===== src/rtl/panel_input_ctrl.sv =====
// Push-button front end: synchronizes and debounces btn_next/btn_speed and
// turns them into the pattern mode (short step / long-press return) and speed select.
module panel_input_ctrl #(
   parameter int DB_COUNT   = 500000,
   parameter int LONG_COUNT = 50000000,
   parameter int CNT_W      = 26
) (
   input  logic       clk,
   input  logic       reset,
   input  logic       btn_next,
   input  logic       btn_speed,
   output logic [1:0] mode,
   output logic       freq,
   output logic       press_next,
   output logic       press_speed,
   output logic       long_press
);

   generate
      if (CNT_W < $clog2(LONG_COUNT + 1) || CNT_W < $clog2(DB_COUNT + 1)) begin : g_cnt_w_check
         $error("panel_input_ctrl: CNT_W too small for LONG_COUNT/DB_COUNT");
      end
   endgenerate

   localparam logic [CNT_W-1:0] DB_LAST   = CNT_W'(DB_COUNT - 1);
   localparam logic [CNT_W-1:0] LONG_LAST = CNT_W'(LONG_COUNT - 1);
   localparam logic [CNT_W-1:0] LONG_MAX  = CNT_W'(LONG_COUNT);

   typedef enum logic [1:0] {M0, M1, M2, M3} state_t;

   // Channel 0 = next, channel 1 = speed.
   logic [1:0]       btn_raw;
   logic [1:0]       s1_reg;
   logic [1:0]       s2_reg;
   logic [1:0]       db_reg;
   logic [1:0]       db_d_reg;
   logic [1:0]       press_reg;
   logic [1:0]       rise;
   logic [CNT_W-1:0] dc_reg [2];

   logic [CNT_W-1:0] hc_reg;
   logic             long_reg;
   logic             long_evt;
   logic             freq_reg;
   state_t           state_reg;
   state_t           state_next;

   assign btn_raw = {btn_speed, btn_next};

   genvar gi;
   generate
      for (gi = 0; gi < 2; gi++) begin : g_chan
         assign rise[gi] = db_reg[gi] & ~db_d_reg[gi];

         always_ff @(posedge clk or posedge reset) begin
            if (reset) begin
               s1_reg[gi]    <= 1'b0;
               s2_reg[gi]    <= 1'b0;
               db_reg[gi]    <= 1'b0;
               db_d_reg[gi]  <= 1'b0;
               press_reg[gi] <= 1'b0;
               dc_reg[gi]    <= '0;
            end else begin
               s1_reg[gi]    <= btn_raw[gi];
               s2_reg[gi]    <= s1_reg[gi];
               db_d_reg[gi]  <= db_reg[gi];
               press_reg[gi] <= rise[gi];
               // Any return to the current level restarts the stability count.
               if (s2_reg[gi] == db_reg[gi]) begin
                  dc_reg[gi] <= '0;
               end else if (dc_reg[gi] == DB_LAST) begin
                  db_reg[gi] <= s2_reg[gi];
                  dc_reg[gi] <= '0;
               end else begin
                  dc_reg[gi] <= dc_reg[gi] + 1'b1;
               end
            end
         end
      end
   endgenerate

   // Hold counter saturates at LONG_COUNT so a single hold yields one long pulse.
   assign long_evt = db_reg[0] && (hc_reg == LONG_LAST);

   always_ff @(posedge clk or posedge reset) begin
      if (reset) begin
         hc_reg    <= '0;
         long_reg  <= 1'b0;
         freq_reg  <= 1'b0;
         state_reg <= M0;
      end else begin
         if (!db_reg[0]) begin
            hc_reg <= '0;
         end else if (hc_reg != LONG_MAX) begin
            hc_reg <= hc_reg + 1'b1;
         end
         long_reg  <= long_evt;
         state_reg <= state_next;
         if (rise[1]) begin
            freq_reg <= ~freq_reg;
         end
      end
   end

   always_comb begin
      state_next = state_reg;
      if (long_evt) begin
         state_next = M0;
      end else if (rise[0]) begin
         case (state_reg)
            M0:      state_next = M1;
            M1:      state_next = M2;
            M2:      state_next = M3;
            default: state_next = M0;
         endcase
      end
   end

   assign mode        = state_reg;
   assign freq        = freq_reg;
   assign press_next  = press_reg[0];
   assign press_speed = press_reg[1];
   assign long_press  = long_reg;

endmodule


===== config.mk =====
export PLATFORM = asap7
export DESIGN_NAME = panel_input_ctrl
export DESIGN_NICKNAME = d
export VERILOG_FILES = /design/src/rtl/panel_input_ctrl.sv
export SDC_FILE = /design/constraint.sdc
export NUM_CORES = 1
export LEC_CHECK = 0
export BUFFER_PORTS_ARGS = -buffer_cell BUFx3_ASAP7_75t_R
export CORE_AREA = 1 1 14.8 15
export CORNER = WC
export CTS_CLUSTER_SIZE = 10
export DETAILED_ROUTE_END_ITERATION = 8
export DIE_AREA = 0 0 15.8 16
export HOLD_SLACK_MARGIN = 15.0
export MAX_ROUTING_LAYER = M5
export PLACE_DENSITY_LB_ADDON = 0.1
export SYNTH_ARGS = -nofsm -noshare
export SYNTH_HDL_FRONTEND = slang
export SYNTH_SLANG_ARGS = --single-unit

===== constraint.sdc =====
# times in ps, capacitances in fF
create_clock -name clk -period 480 [get_ports clk]
set_input_delay 96 -clock clk [delete_from_list [all_inputs] [get_ports clk]]
set_output_delay 96 -clock clk [all_outputs]
set_load 2 [all_outputs]

==> flow_metrics.tcl, run 1 <==
set metrics [dict create \
    timing.clock.skew_ps 7.48 \
    synth_area_leaders "DFFASRHQNx1, AND3x1, NAND2x1" \
    maximum_ir_drop_on_the_vdd_rail_uv 925 \
    core.rowCount 51 \
    wl_per_instance_um 1.66 \
    syn_area_per_cell_um2 0.159 \
    numPlacedInstances 645 \
    post-route-min-period_ps 473 \
    finish.cell_count_without_fillers 667 \
    fin_worst_hold_slack_ps 26.2 \
    status "completed" \
    globalRouteTotalUtil_pct 7.21 \
    route.final.wire_length_um 1110 \
    antenna_cells 0 \
    synth-warning-count 1 \
    critical_path.cell_chain "OR5x2 > OR4x2 > OR4x2 > XOR2x2 > AND2x2" \
    yosysUniqueCellTypes 28 \
    final_layout_size_suffix_gt1_share_pct 29.9 \
    cts-root-buf "BUFx4" \
    number_of_buffers_added_on_ports 9 \
    clk_latency_ps 95 \
    routed-wl-m3_um 533 \
    first_global_vias 3912 \
    route.detailed.drc 0 \
    cts.reportedPaths.clkPinSlew_ps 40 \
    fp.dieArea_um2 253 \
    drt-m2-wl_um 500 \
    fmaxAchievable_mhz 2110 \
    placement.cell_area_um2 75.2 \
    critical_path_peak_fanout 5 \
    worst_setup_path_end_kind "register" \
    core_area_um2 190 \
    cp.required_ps 546 \
    timing_worst_slew_pin_value_ps 186 \
    stdcell_area_um2 77.4 \
    holdCritPathClass "input port to asynchronous set/reset pin" \
    slew_violations 0 \
    final_nets 565 \
    synth_largest_area_cell "DFFASRHQNx1" \
    maximum_number_of_pins_on_one_net_before_global_route_repair 51 \
    crit_path_top_delay_cell "DFFASRHQNx1" \
    cts-root-to-sink-buffers 2 \
    place.gp.congestion 0.583 \
    synth_area_um2 65.0 \
    first_pass_grt_wire_length_um 1840 \
    grt.overflow.total 0 \
    critical_path.top_delay_family "simple AND/OR/NAND/NOR gates" \
    min_period_over_period_pct 98.6 \
    synthArstFlopShare_pct 100 \
    yosys.cell_count.top_type "DFFASRHQNx1" \
    via_count 4104 \
    gate_count_post_synth 410 \
    dp.final_hpwl_um 786 \
    largest_register_ff_count 52 \
    setup-violations-final 0 \
    postSynthRegisterBits 92 \
    cts_htree_levels 3 \
    flow.area_growth_from_synthesis_pct 19.0 \
    leakagePower_uw 0.791 \
    wl_m4_um 54 \
    initial_core_util_pct 34.3 \
    max_cap_viol_count 0 \
    routed_via_density 6.15 \
    cts_tree "built" \
    die_y_extent_um 16 \
    critical_path.max_stage_delay_ps 97 \
    criticalPathCategory "register to register" \
    design.portCount 10 \
    relSlewSlack_pct 41.7 \
    post-route-util_pct 40.8 \
    clock_buffer_count_from_cts 9 \
    ant_nets 0 \
    power_per_cell_area_nw_per_um2 2820 \
    floorplan.die.width_um 15.8 \
    dominantRegCellSynth "DFFASRHQNx1" \
    unrepaired_setup_endpoints_after_global_routing "true" \
    number_of_hold_violations_in_the_final_report 0 \
    tritoncts_num_sinks 92 \
    detail_route.first_pass.iterations 3 \
    path_buf_inv 0 \
    ys_top_cells_by_count "DFFASRHQNx1, AND3x1, NAND2x1" \
    synth-seq-area-share_pct 53.7 \
    critical_path_arrival_ps 539 \
    timing.critical_path.from_type "register" \
    worst_path_most_repeated_cell "OR4x2" \
    top_area_cell_type_share_of_the_netlist_area_pct 53.7 \
    drt_first_iter_violations 58 \
]
-- stage by stage --
stage          setup TNS [ps]  total power (µW)  setup WS, ps
2_1_floorplan           -29.7               116         -14.2
3_3_place_gp                0               119          10.8
3_5_place_dp                0               119          8.11
4_1_cts                 -2.12               221         -2.12
5_1_grt                 -1.22               227         -1.22
6_report                    0               218          6.66
-- layer usage --
layer | global-route usage, % | vias up | share of wire [%]
M1 | - | 1613 | -
M2 | 13.8 | 2363 | 45
M3 | 10.5 | 110 | 48
M4 | 1.56 | 18 | 4.9
M5 | 1.43 | 0 | 1.5
M6 | - | 0 | 0
M7 | - | - | 0
-- path summary, 6_finish.rpt --
| check | slack [ps] | startpoint | end | cells past startpoint |
|---|---|---|---|---|
| max in group asynchronous | 318 | reset | dc_reg[47] | 3 |
| worst max register to register | 7 | hc_reg[4] | hc_reg[22] | 5 |
| worst max-delay path | 7 | hc_reg[4] | hc_reg[22] | 5 |
| min in group clk | 46 | btn_next | s1_reg[0] | 3 |
| worst min register to register | 67 | s1_reg[1] | s2_reg[1] | 1 |
| worst min-delay path | 26 | reset | dc_reg[27] | 2 |
-- cell type report --
class,instances,area [µm²]
tie cells,92,4.02
repair buffers,66,5.04
inverters,28,1.27
flip-flops and latches,92,34.9
fillers,933,112
multi-input cells,272,27.6
well taps,102,2.97
clock buffers,12,1.37
clock inverters,3,0.248
-- kinds of logic after synthesis --
logic type | synth area share (%)
flip-flops | 53.7
XOR/XNOR | 5.68
other | 0.0673
buffers and inverters | 4.02
AO/OA/AOI/OAI | 6.82
AND/OR/NAND/NOR | 29.8
-- placed cells by master, fill, tap and decap left out, types with 8 or more instances in the layout --
cell,n
AND2x2,25
AND3x1,48
BUFx2,55
BUFx3,11
BUFx4,9
DFFASRHQNx1,92
INVx1,27
NAND2x1,39
OA211x2,8
OAI21x1,22
OR2x2,17
OR3x1,32
OR4x1,20
TIEHIx1,92
XOR2x2,19
-- power breakdown --
group | switching [µW] | internal [µW] | total, µW
logic | 11.0 | 4.19 | 15.8
clock network | 58.9 | 42.8 | 102
registers | 0.743 | 99.8 | 101
-- repair_timing --
| item | 4_1_cts | 5_1_grt |
|---|---|---|
| gates cloned | 0 | 1 |
| endpoints found under the hold margin | 2 | 0 |
| endpoints found under the setup margin | 1 | 2 |
| pin swaps | 1 | 5 |
| setup buffers | 1 | 1 |
| hold buffers | 4 | 0 |
| resized for setup | 0 | 1 |
No activity file was read; power rests on OpenSTA's default activity.
==> inputs of run 2 (changes only) <==
clock period = 520 ps   (was 480 ps; I/O delays follow)
==> flow_metrics.tcl, run 2 (synthesis results as in run 1) <==
set metrics [dict create \
    status "completed" \
    routed-wl-m3_um 511 \
    route.final.wire_length_um 1070 \
    cts_tree "built" \
    final_layout_size_suffix_gt1_share_pct 25.5 \
    number_of_buffers_added_on_ports 9 \
    critical_path_peak_fanout 9 \
    post-layout-total-power_uw 197 \
    initial_core_util_pct 34.3 \
    maximum_number_of_pins_on_one_net_before_global_route_repair 47 \
    largest_register_ff_count 52 \
    globalRouteTotalUtil_pct 7.03 \
    rr_startpoint "hc_reg[4]" \
    detail_route.first_pass.iterations 4 \
    route.detailed.drc 0 \
    maximum_ir_drop_on_the_vdd_rail_uv 978 \
    core_area_um2 190 \
    timing_worst_slew_pin_value_ps 181 \
    design.portCount 10 \
    power_per_cell_area_nw_per_um2 2640 \
    dpl_worst_slack_ps 37.3 \
    hold_path_depth 2 \
    startpoint "hc_reg[4]" \
    antenna_cells 0 \
    cts_htree_levels 3 \
    floorplan.die.width_um 15.8 \
    fmaxAchievable_mhz 2050 \
    critical_path_arrival_ps 557 \
    final_cell_mix "DFFASRHQNx1, TIEHIx1, AND3x1" \
    setup-violations-final 0 \
    drt-m2-wl_um 497 \
    number_of_hold_violations_in_the_final_report 0 \
    holdCritPathClass "input port to register" \
    criticalPathCategory "register to register" \
    unrepaired_setup_endpoints_after_global_routing "false" \
    flow.area_growth_from_synthesis_pct 14.8 \
    max_cap_viol_count 0 \
    grt.overflow.total 0 \
    fp.dieArea_um2 253 \
    worst_setup_path_end_kind "register" \
    tritoncts_num_sinks 92 \
    relSlewSlack_pct 43.4 \
    place.gp.congestion 0.588 \
    clk_latency_ps 97 \
    drt_first_iter_violations 108 \
    routed_via_density 6.32 \
    ff2ff_path_depth 5 \
    die_y_extent_um 16 \
    slew_violations 0 \
    final_nets 529 \
    hold_path.startpoint "btn_next" \
    cts.reportedPaths.clkPinSlew_ps 42 \
    fin_ws_ps 31.8 \
    cts-root-to-sink-buffers 2 \
    via_count 3996 \
    first_global_vias 3782 \
    leakagePower_uw 0.736 \
    ant_nets 0 \
    timing.clock.skew_ps 8.08 \
    timing.critical_path.from_type "register" \
    cts_resized 0 \
    min_period_over_period_pct 93.9 \
    dp.final_hpwl_um 727 \
    cts-root-buf "BUFx4" \
    wl_per_instance_um 1.69 \
    clock_buffer_count_from_cts 9 \
    core.rowCount 51 \
    first_pass_grt_wire_length_um 1800 \
    post-route-min-period_ps 488 \
    wl_m4_um 39 \
    dr.max_layer_used "M5" \
    cp.required_ps 589 \
    post_route_setup_tns_ps 0 \
]
run 2: cell types whose count changed in the layout (fill, tap and decap cells not counted), sizes merged:
cell  previous run  this run
BUF             78        40
INV             31        35
OR4             22        21
run 2: report_power, final:
group          total, µW  internal [µW]  switching (µW)
combinational       12.9           3.03            9.35
clock               90.4           30.5            59.9
sequential          93.5           92.0            1.34
run 2: layer usage:
metal / vias up / global-route usage (%)
M1: 1539 / -
M2: 2364 / 13.7
M3: 77 / 9.97
M4: 16 / 1.10
M5: 0 / 1.80
M6: 0 / -
M7: - / -
run 2: worst paths after layout:
kind,slack [ps],endpoint
worst min register to register,68,s2_reg[0]
worst max register to register,32,hc_reg[22]
min in group asynchronous,30,dc_reg[39]
max in group asynchronous,339,dc_reg[47]
worst max-delay path,32,hc_reg[22]
worst min-delay path,26,s1_reg[0]
run 2: cell type report:
| cell class | count | area, µm² |
|---|---|---|
| Tap cell | 102 | 2.97 |
| Clock inverter | 7 | 0.627 |
| Multi-Input combinational cell | 271 | 27.5 |
| Tie cell | 92 | 4.02 |
| Timing Repair Buffer | 31 | 2.46 |
| Inverter | 28 | 1.27 |
| Sequential cell | 92 | 34.9 |
| Fill cell | 954 | 115 |
| Clock buffer | 9 | 0.919 |
run 2: timing repair:
action | in CTS | in global routing
endpoints found under the setup margin | 0 | 0
setup buffers | 0 | 0
hold buffers | 2 | 1
endpoints found under the hold margin | 2 | 1
run 2: per-stage QoR:
stage | std cells | instance area, µm² | utilization (%) | hold WS (ps)
final | 632 | 74.6 | 39.4 | 26.3
after global routing | 632 | 74.6 | 39.4 | 19.6
after CTS | 631 | 74.5 | 39.3 | 17.4
after detailed placement | 613 | 72.9 | 38.4 | 69.1
after global placement | 613 | 72.9 | 38.4 | 67.3
after floorplan | 501 | 69.0 | - | 67.2
run 2: critical path, cell delays in order (launching register included):
cell         delay (ps)
DFFASRHQNx1         110
OR5x2                93
OR4x2                93
OR4x2                83
XOR2x2               54
AND2x2               28
==> inputs of run 3 (changes only) <==
MAX_ROUTING_LAYER = unset   (was M5)
==> flow_metrics.tcl, run 3 (synthesis results as in run 1) <==
set metrics [dict create \
    drt-m2-wl_um 493 \
    largest_register_ff_count 52 \
    post-route-min-period_ps 487 \
    fmaxAchievable_mhz 2050 \
    holdCritPathClass "input port to register" \
    worst_case_hold_path_end_point "s1_reg[1]" \
    post_route_setup_tns_ps 0 \
    post-layout-total-power_uw 208 \
    max_cap_viol_count 0 \
    antenna_cells 0 \
    worst_path_most_repeated_cell "OR4x2" \
    ant_nets 0 \
    globalRouteTotalUtil_pct 5.37 \
    critical_path.cell_chain "OR5x2 > OR4x2 > OR4x2 > XOR2x2 > AND2x2" \
    rr_startpoint "hc_reg[4]" \
    min_period_over_period_pct 93.7 \
    setup-violations-final 0 \
    timing_worst_slew_pin_value_ps 174 \
    clock_buffer_count_from_cts 9 \
    drt_first_iter_violations 118 \
    critical_path.max_stage_delay_ps 108 \
    first_global_vias 3713 \
    ff2ff_path_depth 5 \
    status "completed" \
    clk_latency_ps 95 \
    critical_path_peak_fanout 9 \
    post-route-util_pct 39.4 \
    fp.dieArea_um2 253 \
    wl_m4_um 49 \
    power_per_cell_area_nw_per_um2 2780 \
    detail_route.first_pass.iterations 2 \
    number_of_buffers_added_on_ports 9 \
    unrepaired_setup_endpoints_after_global_routing "false" \
    worst_setup_path_end_kind "register" \
    placement.cell_area_um2 72.9 \
    via_count 4025 \
    die_y_extent_um 16 \
    cts-root-buf "BUFx4" \
    maximum_ir_drop_on_the_vdd_rail_uv 1130 \
    number_of_hold_violations_in_the_final_report 0 \
    crit_path_top_delay_cell "DFFASRHQNx1" \
    maximum_number_of_pins_on_one_net_before_global_route_repair 47 \
    flow.area_growth_from_synthesis_pct 15.1 \
    floorplan.die.width_um 15.8 \
    grt.overflow.total 0 \
    wl_per_instance_um 1.70 \
    cts_tree "built" \
    slew_violations 0 \
    fillers 974 \
    initial_core_util_pct 34.3 \
    final_cell_mix "DFFASRHQNx1, TIEHIx1, AND3x1" \
    place.gp.congestion 0.536 \
    first_pass_grt_wire_length_um 1770 \
    critical_path_arrival_ps 553 \
    crit-reg2reg-capture "hc_reg[22]" \
    stdcell_area_um2 74.8 \
    hold_path_depth 2 \
    core_area_um2 190 \
    relSlewSlack_pct 45.8 \
    route.final.wire_length_um 1070 \
    routed_via_density 6.40 \
    post_cts_setup_repair_bufs 0 \
    route.detailed.drc 0 \
    hold_path.startpoint "btn_speed" \
    final_layout_size_suffix_gt1_share_pct 25.0 \
    rrSetupSlack_ps 33 \
    core.rowCount 51 \
    dp.final_hpwl_um 725 \
    routed-wl-m3_um 500 \
    design.portCount 10 \
    final_nets 528 \
    criticalPathCategory "register to register" \
    cts-root-to-sink-buffers 2 \
    timing.critical_path.from_type "register" \
    fin_worst_hold_slack_ps 27.5 \
    timing.clock.skew_ps 7.51 \
    cp.required_ps 586 \
    cts_htree_levels 3 \
    leakagePower_uw 0.742 \
    cts.reportedPaths.clkPinSlew_ps 40 \
    tritoncts_num_sinks 92 \
]
[run 3: cell types whose count changed in the layout (fill, tap and decap cells not counted)]
| cell | previous run | this run |
|---|---|---|
| BUFx10 | 0 | 3 |
| INVx3 | 3 | 0 |
| INVx5 | 2 | 0 |
| BUFx8 | 0 | 1 |
| INVx4 | 2 | 1 |
| INVx6 | 1 | 0 |
[run 3: report_power, final]
| part | internal [µW] | switching (µW) |
|---|---|---|
| sequential | 92.2 | 1.34 |
| combinational | 2.96 | 9.29 |
| clock | 49.8 | 51.4 |
[run 3: final cells by class]
class / count / area, µm² / share of cell area [%]
Clock buffer: 14 / 1.78 / 2.38
Inverter: 28 / 1.27 / 1.70
Multi-Input combinational cell: 271 / 27.5 / 36.7
Sequential cell: 92 / 34.9 / 46.6
Tap cell: 102 / 2.97 / 3.98
Tie cell: 92 / 4.02 / 5.38
Timing Repair Buffer: 30 / 2.39 / 3.20
[run 3: how the worst max path moves through the flow]
stage                         start         end  slack, ps  cells past startpoint
final                     hc_reg[4]  hc_reg[22]         33                      5
after global placement    hc_reg[4]  hc_reg[22]         42                      5
after CTS                 hc_reg[4]  hc_reg[22]         31                      5
after detailed placement  hc_reg[4]  hc_reg[22]         39                      5
after floorplan           hc_reg[1]  hc_reg[20]         26                      6
after global routing      hc_reg[4]  hc_reg[22]         24                      5
[run 3: stage by stage]
stage / cells / setup slack (ps)
after floorplan: 501 / 25.8
after global placement: 613 / 42.1
after detailed placement: 613 / 39.2
after CTS: 629 / 31.3
after global routing: 629 / 23.8
final: 629 / 32.7
[run 3: routing by layer]
metal,part of all wire (%),global-route usage (%)
M2,46,13.6
M3,47,9.75
M4,4.6,1.30
M5,2.2,1.88
M6,0,0
M7,0,0
[run 3: worst max-delay path: cells and delay by family (launching register included)]
family                    cells  cell delay, ps
DFF                           1             108
xor gates and xnor gates      1              54
and+or+nand+nor               4             297
[run 3: repair_timing]
item | CTS | global route
hold buffers | 2 | 0
endpoints found under the hold margin | 2 | 0
resized for setup | 0 | 0
